This design was run with a modified .lib file in place of the original IHP SG13G2 PDK's. Gate delays, capacitances and power were changed (see the excerpt below), so these are not the results of the original IHP SG13G2. The PDK's .lef, .gds and wire RC files are unchanged.

===== config.mk =====
export PLATFORM = ihp-sg13g2
export DESIGN_NAME = motor_ctrl_multi
export DESIGN_NICKNAME = d
export VERILOG_FILES = /design/src/rtl/motor_ctrl_multi.sv
export SDC_FILE = /design/constraint.sdc
export NUM_CORES = 1
export LEC_CHECK = 0
export BUFFER_PORTS_ARGS = -buffer_cell sg13g2_buf_2
export CAP_MARGIN = 0
export CORE_AREA = 20 20 105 108
export DETAILED_ROUTE_END_ITERATION = 7
export DIE_AREA = 0 0 125 128
export LIB_FILES = /design/modified/sg13g2_stdcell_typ_1p20V_25C.lib
export PLACE_DENSITY = 0.83
export SLEW_MARGIN = 20
export SYNTH_ARGS = -nofsm -noshare
export SYNTH_HDL_FRONTEND = slang
export SYNTH_SLANG_ARGS = --single-unit

===== constraint.sdc =====
create_clock -name clk -period 1.5 [get_ports clk]
set_input_delay 0.15 -clock clk [delete_from_list [all_inputs] [get_ports clk]]
set_output_delay 0.15 -clock clk [all_outputs]
set_load 0.005 [all_outputs]

===== src/rtl/motor_ctrl_multi.sv =====
// Multi-channel up/down motor controller: each channel runs toward the opposite end-stop,
// stops on limit or abort, waits out a dead-time, and latches a fault on timeout or bad limits.
module motor_ctrl_multi #(
    parameter int N_CH     = 2,
    parameter int MAX_RUN  = 1000,
    parameter int DEAD_CYC = 4
) (
    input  logic            clk,
    input  logic            rst_n,
    input  logic [N_CH-1:0] activate,
    input  logic [N_CH-1:0] up_limit,
    input  logic [N_CH-1:0] dn_limit,
    input  logic [N_CH-1:0] abort,
    input  logic [N_CH-1:0] fault_clr,
    output logic [N_CH-1:0] motor_up_q,
    output logic [N_CH-1:0] motor_dn_q,
    output logic [N_CH-1:0] fault_q,
    output logic [N_CH-1:0] busy_q,
    output logic            any_fault_q
);
    localparam int CNT_MAX = (MAX_RUN > DEAD_CYC) ? MAX_RUN : DEAD_CYC;
    localparam int CNT_W   = $clog2(CNT_MAX + 1);
    localparam logic [CNT_W-1:0] RUN_LAST  = CNT_W'(MAX_RUN - 1);
    localparam logic [CNT_W-1:0] DEAD_LAST = CNT_W'((DEAD_CYC > 0) ? DEAD_CYC - 1 : 0);

    typedef enum logic [2:0] {S_IDLE, S_UP, S_DN, S_DEAD, S_FAULT} state_t;

    for (genvar g = 0; g < N_CH; g++) begin : g_ch
        state_t           r_state;
        logic [CNT_W-1:0] r_cnt;
        logic             r_up, r_dn, r_fault, r_busy;
        logic             w_lim;

        // The limit that ends the current move: the end-stop we are driving toward.
        assign w_lim = (r_state == S_DN) ? dn_limit[g] : up_limit[g];

        always_ff @(posedge clk or negedge rst_n) begin
            if (!rst_n) begin
                r_state <= S_IDLE;
                r_cnt   <= '0;
                r_up    <= 1'b0;
                r_dn    <= 1'b0;
                r_fault <= 1'b0;
                r_busy  <= 1'b0;
            end else begin
                case (r_state)
                    S_IDLE: begin
                        if (up_limit[g] && dn_limit[g]) begin
                            r_state <= S_FAULT;
                            r_fault <= 1'b1;
                            r_busy  <= 1'b1;
                        end else if (activate[g]) begin
                            r_cnt  <= '0;
                            r_busy <= 1'b1;
                            if (up_limit[g]) begin
                                r_state <= S_DN;
                                r_dn    <= 1'b1;
                            end else begin
                                r_state <= S_UP;
                                r_up    <= 1'b1;
                            end
                        end
                    end
                    S_UP, S_DN: begin
                        if (w_lim || abort[g]) begin
                            r_up  <= 1'b0;
                            r_dn  <= 1'b0;
                            r_cnt <= '0;
                            // Zero dead-time skips DEAD entirely.
                            if (DEAD_CYC == 0) begin
                                r_state <= S_IDLE;
                                r_busy  <= 1'b0;
                            end else begin
                                r_state <= S_DEAD;
                            end
                        end else if (r_cnt == RUN_LAST) begin
                            r_up    <= 1'b0;
                            r_dn    <= 1'b0;
                            r_state <= S_FAULT;
                            r_fault <= 1'b1;
                        end else begin
                            r_cnt <= r_cnt + 1'b1;
                        end
                    end
                    S_DEAD: begin
                        if (r_cnt == DEAD_LAST) begin
                            r_state <= S_IDLE;
                            r_busy  <= 1'b0;
                        end else begin
                            r_cnt <= r_cnt + 1'b1;
                        end
                    end
                    S_FAULT: begin
                        if (fault_clr[g]) begin
                            r_state <= S_IDLE;
                            r_fault <= 1'b0;
                            r_busy  <= 1'b0;
                        end
                    end
                    default: begin
                        r_state <= S_IDLE;
                        r_cnt   <= '0;
                        r_up    <= 1'b0;
                        r_dn    <= 1'b0;
                        r_fault <= 1'b0;
                        r_busy  <= 1'b0;
                    end
                endcase
            end
        end

        assign motor_up_q[g] = r_up;
        assign motor_dn_q[g] = r_dn;
        assign fault_q[g]    = r_fault;
        assign busy_q[g]     = r_busy;
    end

    always_ff @(posedge clk or negedge rst_n) begin
        if (!rst_n) any_fault_q <= 1'b0;
        else        any_fault_q <= |fault_q;
    end
endmodule


===== ihp-sg13g2_excerpts/config.mk =====
# Excerpt of ihp-sg13g2/config.mk
# A value set with ?= is a default, which the design's own settings replace.
export DONT_USE_CELLS += \
sg13g2_lgcp_1 \
sg13g2_sighold \
sg13g2_slgcp_1 \
sg13g2_dfrbp_2
export MIN_ROUTING_LAYER    ?= Metal2
export MAX_ROUTING_LAYER    ?= Metal5

===== ihp-sg13g2_excerpts/tech.lef =====
# Excerpt of ihp-sg13g2/lef/sg13g2_tech.lef
LAYER Metal1
  TYPE ROUTING ;
  DIRECTION HORIZONTAL ;
  PITCH 0.42 ;
  WIDTH 0.16 ;
END Metal1
LAYER Metal2
  TYPE ROUTING ;
  DIRECTION VERTICAL ;
  PITCH 0.48 ;
  WIDTH 0.20 ;
END Metal2
LAYER Metal3
  TYPE ROUTING ;
  DIRECTION HORIZONTAL ;
  PITCH 0.42 ;
  WIDTH 0.20 ;
END Metal3
LAYER Metal4
  TYPE ROUTING ;
  DIRECTION VERTICAL ;
  PITCH 0.48 ;
  WIDTH 0.20 ;
END Metal4
LAYER Metal5
  TYPE ROUTING ;
  DIRECTION HORIZONTAL ;
  PITCH 0.42 ;
  WIDTH 0.20 ;
END Metal5
# Excerpt of ihp-sg13g2/lef/sg13g2_stdcell.lef
SITE CoreSite
  CLASS CORE ;
  SIZE 0.48 BY 3.78 ;
END CoreSite

===== ihp-sg13g2_excerpts/setRC.tcl =====
# Excerpt of ihp-sg13g2/setRC.tcl
# Resistance in kohm and capacitance in pF, per um of wire. Final timing uses extracted values instead.
set_layer_rc -layer Metal2 -resistance 2.53519E-03 -capacitance 1.69121E-04
set_layer_rc -layer Metal3 -resistance 1.54329E-03 -capacitance 1.82832E-04
set_layer_rc -layer Metal4 -resistance 6.31424E-04 -capacitance 1.66454E-04
set_layer_rc -layer Metal5 -resistance 6.84051E-04 -capacitance 8.57431E-05
set_wire_rc -signal -resistance 2.07259E-03 -capacitance 1.73072E-04
set_wire_rc -clock -resistance 2.48603E-03 -capacitance 1.44812E-04

===== ihp-sg13g2_excerpts/modified/cells.lib =====
/* Modified .lib (not the original IHP SG13G2 values) */
/* Excerpt of the modified library that the flow read. Cells: for some kinds of gate, the type with
   the most instances after synthesis (run 1). Some cells of the worst setup path after layout (run
   1) are included. Some of that path's arcs have their delay table, with only the index points near
   the path's slews and loads. Further tables are examples, with their first few index points only.
   Everything else is left out. */
/* /design/modified/sg13g2_stdcell_typ_1p20V_25C.lib (modified) */
library (sg13g2_stdcell_typ_1p20V_25C) {
  delay_model : table_lookup;
  capacitive_load_unit (1,pf);
  leakage_power_unit : "1pW";
  time_unit : "1ns";
  voltage_unit : "1V";
  nom_voltage : 1.2;
  power_lut_template (POWER_7x7ds1) {
    variable_1 : input_transition_time;
    variable_2 : total_output_net_capacitance;
  }
  lu_table_template (TIMING_DELAY_7x7ds1) {
    variable_1 : input_net_transition;
    variable_2 : total_output_net_capacitance;
  }
  power_lut_template (passive_POWER_7x1ds1) {
    variable_1 : input_transition_time;
  }
  cell (sg13g2_a21oi_1) {
    area : 9.072;
    cell_leakage_power : 80.1339;
    pin (Y) {
      direction : "output";
      function : "!((A1*A2)+B1)";
      max_capacitance : 0.3;
      timing () {
        related_pin : "A1";
        timing_sense : negative_unate;
        timing_type : combinational;
        cell_rise (TIMING_DELAY_7x7ds1) {
          index_1 ("0.0186, 0.0966");
          index_2 ("0.001, 0.0234");
          values ( \
            "0.0295534, 0.112583", \
            "0.0457681, 0.133032" \
          );
        }
      }
      internal_power () {
        related_pin : "B1";
        rise_power (POWER_7x7ds1) {
          index_1 ("0.0186, 0.0966, 0.174");
          index_2 ("0.001, 0.0234, 0.039");
          values ( \
            "0.00187406, 0.00224798, 0.00221348", \
            "0.00182439, 0.00204001, 0.00208015", \
            "0.00195308, 0.00197604, 0.00202576" \
          );
        }
      }
    }
    pin (A1) {
      direction : "input";
      capacitance : 0.00379754;
    }
    pin (A2) {
      direction : "input";
      capacitance : 0.00384236;
    }
    pin (B1) {
      direction : "input";
      capacitance : 0.00362665;
    }
  }
  cell (sg13g2_and2_1) {
    area : 9.072;
    cell_leakage_power : 92.1987;
    pin (X) {
      direction : "output";
      function : "(A*B)";
      max_capacitance : 0.3;
      timing () {
        related_pin : "A";
        timing_sense : positive_unate;
        timing_type : combinational;
        cell_rise (TIMING_DELAY_7x7ds1) {
          index_1 ("0.0186, 0.0966");
          index_2 ("0.001, 0.0234");
          values ( \
            "0.0696124, 0.141836", \
            "0.103412, 0.176657" \
          );
        }
      }
    }
    pin (A) {
      direction : "input";
      capacitance : 0.00345788;
    }
    pin (B) {
      direction : "input";
      capacitance : 0.00344912;
    }
  }
  cell (sg13g2_buf_1) {
    area : 7.2576;
    cell_leakage_power : 46.3331;
    pin (X) {
      direction : "output";
      function : "A";
      max_capacitance : 0.3;
      timing () {
        related_pin : "A";
        timing_sense : positive_unate;
        timing_type : combinational;
        cell_rise (TIMING_DELAY_7x7ds1) {
          index_1 ("0.0186, 0.0966");
          index_2 ("0.001, 0.0234, 0.039, 0.0648");
          values ( \
            "0.0447308, 0.103784, 0.143002, 0.207737", \
            "0.0746769, 0.134305, 0.173588, 0.238221" \
          );
        }
      }
    }
    pin (A) {
      direction : "input";
      capacitance : 0.00296504;
    }
  }
  cell (sg13g2_dfrbpq_1) {
    area : 48.9888;
    cell_leakage_power : 183.786;
    pin (Q) {
      direction : "output";
      function : "IQ";
      max_capacitance : 0.3;
      timing () {
        related_pin : "CLK";
        timing_sense : non_unate;
        timing_type : rising_edge;
        cell_rise (TIMING_DELAY_7x7ds1) {
          index_1 ("0.0186, 0.0966");
          index_2 ("0.001, 0.0234");
          values ( \
            "0.167254, 0.237065", \
            "0.207455, 0.277881" \
          );
        }
      }
    }
    pin (CLK) {
      direction : "input";
      capacitance : 0.00304665;
      internal_power () {
        rise_power (passive_POWER_7x1ds1) {
          index_1 ("0.0186, 0.0966");
          values ( \
            "0.0115991, 0.0111935" \
          );
        }
      }
    }
    pin (D) {
      direction : "input";
      capacitance : 0.00156158;
    }
    pin (RESET_B) {
      direction : "input";
      capacitance : 0.00559533;
    }
    ff (IQ,IQN) {
      clear : "RESET_B'";
      clocked_on : "CLK";
      next_state : "D";
    }
  }
  cell (sg13g2_inv_1) {
    area : 5.4432;
    cell_leakage_power : 47.2524;
    pin (Y) {
      direction : "output";
      function : "!(A)";
      max_capacitance : 0.3;
      timing () {
        related_pin : "A";
        timing_sense : negative_unate;
        timing_type : combinational;
        cell_rise (TIMING_DELAY_7x7ds1) {
          index_1 ("0.0186, 0.0966, 0.174");
          index_2 ("0.001, 0.0234, 0.039");
          values ( \
            "0.0164518, 0.0679175, 0.10251", \
            "0.0318667, 0.101903, 0.137874", \
            "0.0395674, 0.128824, 0.16899" \
          );
        }
      }
    }
    pin (A) {
      direction : "input";
      capacitance : 0.00301082;
    }
  }
  cell (sg13g2_mux2_1) {
    area : 18.144;
    cell_leakage_power : 133.023;
    pin (X) {
      direction : "output";
      function : "(!S*A0)+(S*A1)";
      max_capacitance : 0.3;
      timing () {
        related_pin : "A0";
        timing_sense : positive_unate;
        timing_type : combinational;
        cell_rise (TIMING_DELAY_7x7ds1) {
          index_1 ("0.0186, 0.0966, 0.174");
          index_2 ("0.001, 0.0234");
          values ( \
            "0.0793178, 0.150218", \
            "0.114972, 0.186207", \
            "0.139235, 0.211366" \
          );
        }
      }
    }
    pin (A0) {
      direction : "input";
      capacitance : 0.00380935;
    }
    pin (A1) {
      direction : "input";
      capacitance : 0.00395192;
    }
    pin (S) {
      direction : "input";
      capacitance : 0.00691892;
    }
  }
  cell (sg13g2_nand2_1) {
    area : 7.2576;
    cell_leakage_power : 51.9972;
    pin (Y) {
      direction : "output";
      function : "!(A*B)";
      max_capacitance : 0.3;
    }
    pin (A) {
      direction : "input";
      capacitance : 0.00279935;
    }
    pin (B) {
      direction : "input";
      capacitance : 0.00288878;
    }
  }
  cell (sg13g2_nand3_1) {
    area : 9.072;
    pin (Y) {
      direction : "output";
      function : "!(A*B*C)";
      max_capacitance : 0.3;
      timing () {
        related_pin : "C";
        timing_sense : negative_unate;
        timing_type : combinational;
        cell_fall (TIMING_DELAY_7x7ds1) {
          index_1 ("0.0966, 0.174, 0.3294, 0.6408");
          index_2 ("0.001, 0.0234, 0.039");
          values ( \
            "0.058025, 0.156634, 0.222034", \
            "0.0699223, 0.175128, 0.241389", \
            "0.0862743, 0.2068, 0.276879", \
            "0.10761, 0.259259, 0.3377" \
          );
        }
      }
    }
    pin (A) {
      direction : "input";
      capacitance : 0.00279338;
    }
    pin (B) {
      direction : "input";
      capacitance : 0.00291921;
    }
    pin (C) {
      direction : "input";
      capacitance : 0.00288979;
    }
  }
  cell (sg13g2_nand4_1) {
    area : 10.8864;
    pin (Y) {
      direction : "output";
      function : "!(A*B*C*D)";
      max_capacitance : 0.3;
      timing () {
        related_pin : "D";
        timing_sense : negative_unate;
        timing_type : combinational;
        cell_fall (TIMING_DELAY_7x7ds1) {
          index_1 ("0.0186, 0.0966, 0.174, 0.3294");
          index_2 ("0.001, 0.0234, 0.039");
          values ( \
            "0.0580694, 0.182623, 0.268407", \
            "0.0761558, 0.202989, 0.289026", \
            "0.08855, 0.219405, 0.305819", \
            "0.106743, 0.24781, 0.336397" \
          );
        }
      }
    }
    pin (A) {
      direction : "input";
      capacitance : 0.0027849;
    }
    pin (B) {
      direction : "input";
      capacitance : 0.00292003;
    }
    pin (C) {
      direction : "input";
      capacitance : 0.0029382;
    }
    pin (D) {
      direction : "input";
      capacitance : 0.00290936;
    }
  }
  cell (sg13g2_nor2_1) {
    area : 7.2576;
    cell_leakage_power : 33.1694;
    pin (Y) {
      direction : "output";
      function : "!(A+B)";
      max_capacitance : 0.3;
    }
    pin (A) {
      direction : "input";
      capacitance : 0.0044698;
    }
    pin (B) {
      direction : "input";
      capacitance : 0.00429102;
    }
  }
  cell (sg13g2_nor4_2) {
    area : 21.7728;
    pin (Y) {
      direction : "output";
      function : "!(A+B+C+D)";
      max_capacitance : 0.6;
      timing () {
        related_pin : "C";
        timing_sense : negative_unate;
        timing_type : combinational;
        cell_rise (TIMING_DELAY_7x7ds1) {
          index_1 ("0.0966, 0.174");
          index_2 ("0.001, 0.0468");
          values ( \
            "0.120923, 0.41226", \
            "0.137634, 0.437763" \
          );
        }
      }
    }
    pin (A) {
      direction : "input";
      capacitance : 0.00846555;
    }
    pin (B) {
      direction : "input";
      capacitance : 0.00840423;
    }
    pin (C) {
      direction : "input";
      capacitance : 0.00833793;
    }
    pin (D) {
      direction : "input";
      capacitance : 0.00813494;
    }
  }
  cell (sg13g2_o21ai_1) {
    area : 9.072;
    cell_leakage_power : 55.7216;
    pin (Y) {
      direction : "output";
      function : "!((A1+A2)*B1)";
      max_capacitance : 0.3;
      timing () {
        related_pin : "A1";
        timing_sense : negative_unate;
        timing_type : combinational;
        cell_fall (TIMING_DELAY_7x7ds1) {
          index_1 ("0.0966, 0.174");
          index_2 ("0.001, 0.0234");
          values ( \
            "0.0724801, 0.174789", \
            "0.0889871, 0.204235" \
          );
        }
      }
      timing () {
        related_pin : "A2";
        timing_sense : negative_unate;
        timing_type : combinational;
        cell_rise (TIMING_DELAY_7x7ds1) {
          index_1 ("0.0186, 0.0966, 0.174, 0.3294");
          index_2 ("0.001, 0.0234, 0.039");
          values ( \
            "0.057899, 0.2142, 0.320499", \
            "0.0870184, 0.249472, 0.356119", \
            "0.107457, 0.283927, 0.391007", \
            "0.136943, 0.347977, 0.461368" \
          );
        }
      }
      internal_power () {
        related_pin : "B1";
        rise_power (POWER_7x7ds1) {
          index_1 ("0.0186, 0.0966, 0.174");
          index_2 ("0.001, 0.0234");
          values ( \
            "0.00201958, 0.00263202", \
            "0.00183669, 0.00235055", \
            "0.00201351, 0.00217805" \
          );
        }
      }
    }
    pin (A1) {
      direction : "input";
      capacitance : 0.00441673;
    }
    pin (A2) {
      direction : "input";
      capacitance : 0.00437619;
    }
    pin (B1) {
      direction : "input";
      capacitance : 0.00420462;
    }
  }
  cell (sg13g2_or2_1) {
    area : 9.072;
    cell_leakage_power : 55.1496;
    pin (X) {
      direction : "output";
      function : "(A+B)";
      max_capacitance : 0.3;
      timing () {
        related_pin : "A";
        timing_sense : positive_unate;
        timing_type : combinational;
        cell_rise (TIMING_DELAY_7x7ds1) {
          index_1 ("0.0186, 0.0966");
          index_2 ("0.001, 0.0234");
          values ( \
            "0.0450934, 0.0978728", \
            "0.0748243, 0.128022" \
          );
        }
      }
    }
    pin (A) {
      direction : "input";
      capacitance : 0.00234531;
    }
    pin (B) {
      direction : "input";
      capacitance : 0.00218226;
    }
  }
  cell (sg13g2_xor2_1) {
    area : 14.5152;
    cell_leakage_power : 72.0786;
    pin (X) {
      direction : "output";
      function : "(A^B)";
      max_capacitance : 0.3;
      timing () {
        related_pin : "A";
        timing_sense : non_unate;
        timing_type : combinational;
        cell_rise (TIMING_DELAY_7x7ds1) {
          index_1 ("0.0186, 0.0966, 0.174");
          index_2 ("0.001, 0.0234, 0.039");
          values ( \
            "0.046981, 0.152534, 0.224826", \
            "0.0698717, 0.179014, 0.251542", \
            "0.08388, 0.201304, 0.274439" \
          );
        }
      }
    }
    pin (A) {
      direction : "input";
      capacitance : 0.00563036;
    }
    pin (B) {
      direction : "input";
      capacitance : 0.0050329;
    }
  }
}

(results with the modified .lib)
# The excerpt's cells in the synthesized netlist (run 1)
# synth_cells_by_type
lib_cell	n	area_um2
dfrbpq_1	35	1714.6
o21ai_1	35	317.5
nor2_1	25	181.4
nand2_1	24	174.2
a21oi_1	23	208.7
nand3_1	16	145.2
buf_1	15	108.9
inv_1	14	76.2
nand4_1	11	119.8
and2_1	9	81.6
or2_1	6	54.4
xor2_1	4	58.1
mux2_1	2	36.3
nor4_2	1	21.8
types not in the excerpt (15)	76	858.1
all cells	296	4156.7

# Worst setup path after layout (run 1), arc by arc
# With extracted wires. A load is pins plus wire; the timer also models wire resistance, so a delay can differ from the table's value at that load.
# layout_launch
kind	register to register
launch_clk_at_ns	0.2019
# layout_arcs
lib_cell	pins	edges	input_wire_delay_ns	in_slew_ns	output_load_pF	cell_delay_ns
dfrbpq_1	CLK -> Q	rise -> rise	0.0000	0.0366	0.0229	0.2449
nand4_1	D -> Y	rise -> fall	0.0001	0.1064	0.0184	0.1767
nor4_2	C -> Y	fall -> rise	0.0001	0.1619	0.0170	0.2394
nand3_1	C -> Y	rise -> fall	0.0002	0.2146	0.0148	0.1413
o21ai_1	A2 -> Y	fall -> rise	0.0001	0.1108	0.0044	0.1159
buf_1	A -> X	rise -> rise	0.0000	0.0898	0.0293	0.1460
o21ai_1	A1 -> Y	rise -> fall	0.0006	0.1128	0.0050	0.0946
o21ai_1	A2 -> Y	fall -> rise	0.0000	0.0563	0.0018	0.0774
# layout_path_end
t_arrival_ns	1.4392
required_time_ns	1.5700
path_slack_ns	0.1308

(results with the modified .lib)
==> flow_summary.ini, run 1 <==
[run_status]
status = finished clean

[worst_setup_path]
path_delay_family = simple AND/OR/NAND/NOR gates
crit_fanout = 5
crit_required_ns = 1.57
crit_slowest_cell = dfrbpq_1
cp_data_arrival_time_ns = 1.44
crit_top_cell = o21ai_1
start_kind = flip-flop
endpoint_kind = flip-flop
reg2reg_depth = 7
cp.depth = 7
path_cells = nand4_1, nor4_2, nand3_1, o21ai_1, buf_1, o21ai_1, o21ai_1
critPathBufInv = 1
max_stage_delay_ns = 0.24
path_class = reg -> reg

[grt]
track_usage = 0.0631
overflow = 0
grt_pass1_wl_mm = 11.8
grt_start_max_net_pins = 9
metal4_usage = 0
antenna_found_initial = 0
use_metal3 = 0.0996
busiest_layer = Metal2
use_metal2 = 0.161
grt_pass1_vias = 2155

[floorplan]
initial_core_util = 0.592
dieHeight_um = 128
die_area_um2 = 16000
die_w_um = 125
placeableCoreArea_um2 = 7030
ios = 21
tap_cells = 0
num_rows = 22

[timing]
slew_headroom = 0.850
hold_violations = 0
totalNegativeSetupSlack_ns = 0
setup_viol = 0
fin_skew_ns = 0.00520
timing.hold.ws_ns = 0.160
period_minus_slack_ns = 1.37
rsz0062_at_grt = false
drv_fanout = 0
tightest_slew_ns = 0.375
max_freq_mhz = 730
fin_crit_sh = 0.913
slew_violations = 0

[clocking]
clockBufferDepth = 2
ctsResizeCount = 0
cts_sinks = 35
numCtsBuffers = 9
clkTransAtPathRegs_ns = 0.04
cts_hold_buf = 0
h-tree-depth = 3
cts_tree = done
clk_latency_ns = 0.21
cts_root_buffer = buf_4
post-cts-setup-buffers = 0

[synth]
synth_area_um2 = 4160
synth_cells = 296
synth-seq-cells = 35
syn-mean-instance-area_um2 = 14.0
synth_cell_types = 29
synthesis.nets = 308
ys_warn_count = 1
yosysSeqAreaShare = 0.412

[placement]
routabilityCongestion = 0.488
dp_hpwl_mm = 5.48
portBuffers = 20

[routing]
postRouteWirelength_mm = 7.10
drcViolationCount = 0
antenna_left = 0
vias = 2196
avgViaCountPerCell = 6.59
drtPass1Iterations = 4
drtIter0Drc = 91
routedWlPerCell_um = 21.3

[hold_path]
min_path_cells = 3
min-delay-path-class = in -> reg

[layout]
nFillCells = 378
fin_nets = 342
antennaDiodeCount = 0
drive_gt1_frac = 0.0991
area_growth_pct = 8.69

[flow_run]
drv_cap = 0

[power_and_ir_drop]
power-per-cell-area_nw_per_um2 = 877
total_power_mw = 3.96
leakage_nw = 70.5
vdd_drop_max_uv = 7270
Yosys cell counts:
library cell,n,area share
a21o_1,10,0.031
xnor2_1,3,0.010
and4_1,4,0.014
xor2_1,4,0.014
or4_1,2,0.0070
buf_1,15,0.026
inv_1,14,0.018
a22oi_1,3,0.0078
nand3b_1,3,0.0092
and3_1,5,0.015
nand2b_1,11,0.024
nor4_2,1,0.0052
nor2_1,25,0.044
mux2_1,2,0.0087
buf_2,2,0.0044
nor4_1,4,0.010
nand4_1,11,0.029
a221oi_1,5,0.017
o21ai_1,35,0.076
nor2b_1,13,0.028
nand3_1,16,0.035
nor3_1,8,0.017
dfrbpq_1,35,0.41
nand2_1,24,0.042
or4_2,1,0.0039
and2_1,9,0.020
or3_1,2,0.0061
a21oi_1,23,0.050
or2_1,6,0.013
cell type report:
cell class	count	area, um^2	area share
multi-input combinational	230	2240	0.496
clock buffer	9	131	0.0289
timing repair buffer	40	330	0.0731
inverter	14	76.2	0.0169
sequential	35	1710	0.380
clock inverter	5	27.2	0.00602
power breakdown:
group	switching [mW]	internal [mW]	total, mW
Clock	0.244	0.338	0.581
Combinational	0.889	0.621	1.51
Sequential	0.177	1.69	1.87
worst register-to-register path, stage delays in order (launching register included):
cell,delay [ns]
dfrbpq_1,0.24
nand4_1,0.18
nor4_2,0.24
nand3_1,0.14
o21ai_1,0.12
buf_1,0.15
o21ai_1,0.10
o21ai_1,0.08
logic make-up after synthesis:
logic type,after synthesis,synth area share
and+or+nand+nor,145,0.323
DFF,35,0.412
buffers and inverters,31,0.0489
xor gates and xnor gates,7,0.0244
AOI/OAI and AO/OA,76,0.182
muxes,2,0.00873
layout by cell type (no fill, tap or decap), types with 3 or more instances in the layout:
cell type / count
xnor2_1: 3
buf_4: 9
nor4_1: 4
a22oi_1: 3
or2_1: 6
and4_1: 4
xor2_1: 4
a221oi_1: 5
and3_1: 5
o21ai_1: 35
buf_1: 18
nand4_1: 11
nand3b_1: 3
nand2b_1: 11
nand3_1: 16
nor3_1: 8
nor2_1: 25
a21oi_1: 23
dfrbpq_1: 35
and2_1: 9
nand2_1: 24
buf_2: 22
inv_1: 19
nor2b_1: 13
a21o_1: 10
worst paths after layout:
| kind | startpoint | to | slack (ns) |
|---|---|---|---|
| max | g_ch[1].r_cnt[5] | g_ch[1].r_cnt[1] | 0.13 |
| min | fault_clr[1] | g_ch[1].r_state[2] | 0.16 |
| max reg2reg | g_ch[1].r_cnt[5] | g_ch[1].r_cnt[1] | 0.13 |
| min reg2reg | g_ch[0].r_dn | g_ch[0].r_dn | 0.29 |
| max in group asynchronous | rst_n | g_ch[0].r_state[2] | 0.90 |
| min in group asynchronous | rst_n | g_ch[1].r_cnt[1] | 0.19 |
per-layer routing:
layer   up-vias  wire length [um]
Metal2     1004              3800
Metal1     1143                 -
Metal3       49              3080
Metal5        -                 0
Metal4        0               214
metrics by stage:
stage	setup slack, ns	std cells	utilization	cell area [um^2]
floorplan	0.253	296	-	4160
global placement	0.218	319	0.621	4360
detailed placement	0.155	319	0.621	4360
CTS	0.139	333	0.643	4520
global route	0.0126	333	0.643	4520
finish	0.131	333	0.643	4520
sequential cells by signal, indices dropped and copies added, names as in the netlist:
| name | flops |
|---|---|
| g_ch.r_cnt | 20 |
| g_ch.r_fault | 2 |
| any_fault_q | 1 |
| g_ch.r_up | 2 |
| g_ch.r_state | 6 |
| g_ch.r_busy | 2 |
| g_ch.r_dn | 2 |
No activity file was read; power rests on OpenSTA's default activity.
==> inputs of run 2 (changes only) <==
- CORE_AREA: 20 20 105 108 -> 20 20 109 112
- DIE_AREA: 0 0 125 128 -> 0 0 129 132
- PLACE_DENSITY: 0.83 -> 0.79
- clock period: 1.5 -> 1.15 ns (I/O delays scaled with it)
(results with the modified .lib)
==> run 2 against run 1 <==
The run now ends with setup timing unresolved. Flip-flop and latch count did not move. Critical path depth rose by 1. Utilization rose by 3.4 points. Sequential share of layout area fell by 4.5 points. Sequential power rose by 30%. Non-clock buffer count rose by 68. Via count rose by 14%. Hold slack got worse by 0.046 ns. Routed wire length rose by 21%. Global-route usage rose by 0.63 points. Power rose by 48%.
==> flow_summary.ini, run 2 (same netlist as run 1, synthesis figures left out) <==
[floorplan]
ios = 21
initial_core_util = 0.538
die_w_um = 129
placeableCoreArea_um2 = 7720
dieHeight_um = 132
num_rows = 23
tap_cells = 0
die_area_um2 = 17000

[timing]
tightest_slew_ns = 0.218
rsz0062_at_grt = true
setup_ws_ns = -0.0562
drv_fanout = 0
slew_violations = 0
slew_headroom = 0.913
max_freq_mhz = 829
fin_crit_sh = 1.05
timing.hold.ws_ns = 0.114
setup_viol = 7
hold_violations = 0
fin_skew_ns = 0.00591
period_minus_slack_ns = 1.21

[routing]
postRouteWirelength_mm = 8.62
drtIter0Drc = 199
drcViolationCount = 0
routedWlPerCell_um = 21.4
drtPass1Iterations = 4
avgViaCountPerCell = 6.21
vias = 2503
antenna_left = 0

[layout]
largest_register = g_ch.r_cnt
top_regs = g_ch.r_cnt (20), g_ch.r_state (6)
area_growth_pct = 25.8
drive_gt1_frac = 0.236
antennaDiodeCount = 0
finalInstanceArea_um2 = 5230
largest_reg_flops = 20
fin_nets = 410
final_cell_mix = buf_1 (66), buf_2 (45), o21ai_1 (35)
nFillCells = 398
post-route-util = 0.677
final_common_cell = buf_1

[clocking]
clk_latency_ns = 0.22
cts_root_buffer = buf_4
clockBufferDepth = 2
h-tree-depth = 3
cts_sinks = 35
numCtsBuffers = 9
clkTransAtPathRegs_ns = 0.04
cts_tree = done
cts_hold_buf = 0

[worst_setup_path]
crit_fanout = 5
crit_top_cell = o21ai_1
crit_path_start = g_ch[1].r_cnt[9]
endpoint_kind = flip-flop
r2r_slack_ns = -0.06
start_kind = flip-flop
path_delay_family = simple AND/OR/NAND/NOR gates
path_class = reg -> reg
rr_startpoint = g_ch[1].r_cnt[9]
crit_slowest_cell = dfrbpq_2
path_cells = buf_2, or4_1, nor3_1, a221oi_1, o21ai_1, buf_2, o21ai_1, o21ai_1
max_stage_delay_ns = 0.20
critPathBufInv = 2
crit_required_ns = 1.23
cp_data_arrival_time_ns = 1.29

[run_status]
violations = setup timing
status = finished with violations

[flow_run]
drv_cap = 0

[power_and_ir_drop]
power-per-cell-area_nw_per_um2 = 1120
vdd_drop_max_uv = 20900
leakage_nw = 74.5

[grt]
antenna_found_initial = 0
grt_pass1_wl_mm = 13.5
track_usage = 0.0694
grt_start_max_net_pins = 9
grt_pass1_vias = 2342
overflow = 0

[hold_path]
min-delay-path-class = in -> reg
hp-start = fault_clr[1]

[placement]
dp_hpwl_mm = 6.36
place_area_um2 = 4740
routabilityCongestion = 0.478
portBuffers = 20
## run 2: cell count changes in the layout (fill, tap and decap cells not counted), moves of 3 or more
cell      delta
a21oi_2      +4
nor4_1       -4
buf_4        +3
inv_1        -4
dfrbpq_1    -18
dfrbpq_2    +18
nor2b_2      +3
buf_2       +23
buf_1       +48
nor4_2       +4
a21oi_1      -4
nor2b_1      -3
## run 2: routing by layer
layer / routed length, um / share of wire / track usage / vias to the layer above
Metal3: 3360 / 0.39 / 0.0972 / 92
Metal1: - / - / - / 1283
Metal5: 0 / 0 / 0 / -
Metal4: 517 / 0.060 / 0 / 0
Metal2: 4740 / 0.55 / 0.190 / 1128
## run 2: layout make-up
type / instances / area, um^2 / area share
clock buffer: 15 / 181 / 0.0347
inverter: 14 / 76.2 / 0.0146
clock inverter: 1 / 5.44 / 0.00104
timing repair buffer: 108 / 880 / 0.168
sequential: 35 / 1750 / 0.334
multi-input combinational: 230 / 2340 / 0.447
## run 2: repair_timing
action | in CTS | in global routing
pin swaps | 12 | 31
setup buffers | 9 | 10
endpoints found under the setup margin | 28 | 31
gates resized for setup | 12 | 35
## run 2: worst min-delay path, stage by stage
cell and delay (ns):
buf_2 0.05, nand2b_1 0.07, o21ai_1 0.05
## run 2: metrics by stage
| stage | worst slack [ns] | setup TNS, ns | power [mW] | instances |
|---|---|---|---|---|
| 2_1_floorplan | -0.0473 | -0.163 | 3.93 | 296 |
| 3_3_place_gp | -0.0600 | -0.584 | 4.65 | 369 |
| 3_5_place_dp | -0.113 | -1.19 | 4.71 | 369 |
| 4_1_cts | -0.0510 | -0.175 | 5.73 | 394 |
| 5_1_grt | -0.112 | -1.45 | 6.21 | 403 |
| 6_report | -0.0562 | -0.266 | 5.88 | 403 |
## run 2: power breakdown
group          switching, mW  total, mW  internal (mW)
combinational           1.37       2.55           1.18
sequential             0.206       2.44           2.23
clock                  0.335      0.883          0.548
## run 2: path summary, 6_finish.rpt
kind | endpoint | cells after the start
min in group asynchronous | g_ch[1].r_state[0] | 1
max reg2reg | g_ch[1].r_cnt[1] | 8
min reg2reg | g_ch[0].r_dn | 2
max | g_ch[1].r_cnt[1] | 8
max in group asynchronous | g_ch[1].r_cnt[9] | 2
min | g_ch[1].r_state[2] | 3
==> inputs of run 3 (changes only) <==
- CORE_AREA: 20 20 109 112 -> 22 22 111 114
- DIE_AREA: 0 0 129 132 -> 0 0 133 136
(results with the modified .lib)
==> run 3 against run 2 <==
The flow still finishes with violations (setup timing). Cell count rose by 0.50%. Die area grew 6.2%. Clock skew up 0.0025 ns. Critical endpoint unchanged. Flip-flop and latch count stayed put. Sequential share of layout area about the same. Combinational power about the same. Routed wire length decreased by 0.72%. Clock power is 13% lower. Clock-buffer cell count is 6 lower. First-iteration DRC count decreased by 6.5%. Hold slack improved by 0.0098 ns.
==> flow_summary.ini, run 3 (same netlist as run 1, synthesis figures left out) <==
[run_status]
status = finished with violations
violations = setup timing

[layout]
top_regs = g_ch.r_cnt (20), g_ch.r_state (6)
final_cell_mix = buf_1 (74), buf_2 (37), o21ai_1 (35)
regArea_um2 = 1740
largest_reg_flops = 20
area_growth_pct = 25.1
fin_nets = 414
stdcell_count = 405
final_common_cell = buf_1
drive_gt1_frac = 0.198
antennaDiodeCount = 0
multi_input_area_um2 = 2340
nFillCells = 434
largest_register = g_ch.r_cnt

[timing]
tightest_slew_ns = 0.268
max_freq_mhz = 843
hold_violations = 0
rsz0062_at_grt = true
drv_fanout = 0
fin_crit_sh = 1.03
setup_viol = 4
period_minus_slack_ns = 1.19
slew_violations = 0
timing.hold.ws_ns = 0.124
slew_headroom = 0.893
fin_skew_ns = 0.00844
setup_ws_ns = -0.0364

[routing]
antenna_left = 0
vias = 2458
drtPass1Iterations = 4
postRouteWirelength_mm = 8.56
routedWlPerCell_um = 21.1
avgViaCountPerCell = 6.07
drtIter0Drc = 186
drcViolationCount = 0

[worst_setup_path]
crit_fanout = 5
start_kind = flip-flop
cp_data_arrival_time_ns = 1.26
rr_startpoint = g_ch[1].r_cnt[8]
path_delay_family = simple AND/OR/NAND/NOR gates
crit_required_ns = 1.22
crit_top_cell = o21ai_1
endpoint_kind = flip-flop
critPathBufInv = 1
path_cells = nand4_1, nor4_2, nand3_1, o21ai_1, buf_2, o21ai_1, o21ai_1
crit_path_start = g_ch[1].r_cnt[8]
max_stage_delay_ns = 0.21
crit_slowest_cell = dfrbpq_1
path_class = reg -> reg

[floorplan]
die_w_um = 133
die_area_um2 = 18100
placeableCoreArea_um2 = 8060
initial_core_util = 0.516
num_rows = 24
tap_cells = 0
dieHeight_um = 136
ios = 21

[grt]
grt_pass1_wl_mm = 13.7
grt_start_max_net_pins = 9
track_usage = 0.0669
grt_pass1_vias = 2436
antenna_found_initial = 0
overflow = 0

[placement]
place_inst = 378
portBuffers = 20
routabilityCongestion = 0.502
dp_hpwl_mm = 6.47

[power_and_ir_drop]
p_int_mw = 3.85
p_switching_mw = 1.93
leakage_nw = 82.7
p_comb_frac = 0.444
clkPwrFrac = 0.133
total_power_mw = 5.78
p_seq_frac = 0.423
sw_frac_of_total = 0.334
vdd_drop_max_uv = 10500
power-per-cell-area_nw_per_um2 = 1110

[flow_run]
drv_cap = 0

[clocking]
cts_hold_buf = 0
cts_root_buffer = buf_4
cts_tree = done
clk_latency_ns = 0.22
cts_sinks = 35
h-tree-depth = 3
clockBufferDepth = 2
clkTransAtPathRegs_ns = 0.04
numCtsBuffers = 9

[hold_path]
hp-start = dn_limit[1]
min-delay-path-class = in -> reg
==> run 3: layout make-up <==
cell class / count / share of cell area
Sequential cell: 35 / 0.335
Timing Repair Buffer: 112 / 0.171
Multi-Input combinational cell: 230 / 0.450
Clock inverter: 5 / 0.00523
Clock buffer: 9 / 0.0251
Inverter: 14 / 0.0147
==> run 3: power by group through the flow <==
stage / Combinational (mW) / Clock (mW) / Sequential, mW
global route: 2.79 / 0.833 / 2.47
detailed placement: 2.35 / 0 / 2.44
global placement: 2.31 / 0 / 2.44
finish: 2.57 / 0.770 / 2.44
CTS: 2.39 / 0.784 / 2.43
floorplan: 1.55 / 0 / 2.37
==> run 3: worst paths after layout <==
check,end,slack [ns],cells after the start
setup / recovery,g_ch[1].r_cnt[1],-0.04,7
hold / removal,g_ch[1].r_dn,0.12,3
setup reg to reg,g_ch[1].r_cnt[1],-0.04,7
hold reg to reg,g_ch[0].r_dn,0.30,2
max in group asynchronous,g_ch[1].r_up,0.73,2
min in group asynchronous,g_ch[1].r_cnt[9],0.14,1
==> run 3: per-layer routing <==
metal	GRT usage	wire, um	vias up
Metal1	-	-	1285
Metal2	0.169	4410	1126
Metal3	0.106	3930	47
Metal4	0.00134	224	0
Metal5	0	0	-
==> run 3: what timing repair did <==
| action | CTS | global route |
|---|---|---|
| resized for setup | 12 | 22 |
| setup endpoints to repair | 24 | 28 |
| pin swaps | 5 | 29 |
| setup buffers | 2 | 13 |
| endpoints found under the hold margin | 0 | 0 |
==> run 3: worst min-delay path: cells and delay by family <==
family | cells | cell delay [ns]
simple gates | 1 | 0.06
buf+inv | 1 | 0.07
compound gates | 1 | 0.05
==> run 3: through the flow <==
step	util	setup TNS, ns	setup WS (ns)	instance area, um^2
3_5_place_dp	0.598	-0.331	-0.0785	4820
4_1_cts	0.625	-0.00851	-0.00851	5030
5_1_grt	0.645	-0.819	-0.0924	5200
6_report	0.645	-0.0904	-0.0364	5200
3_3_place_gp	0.598	-0.140	-0.0603	4820
2_1_floorplan	-	-0.163	-0.0473	4160
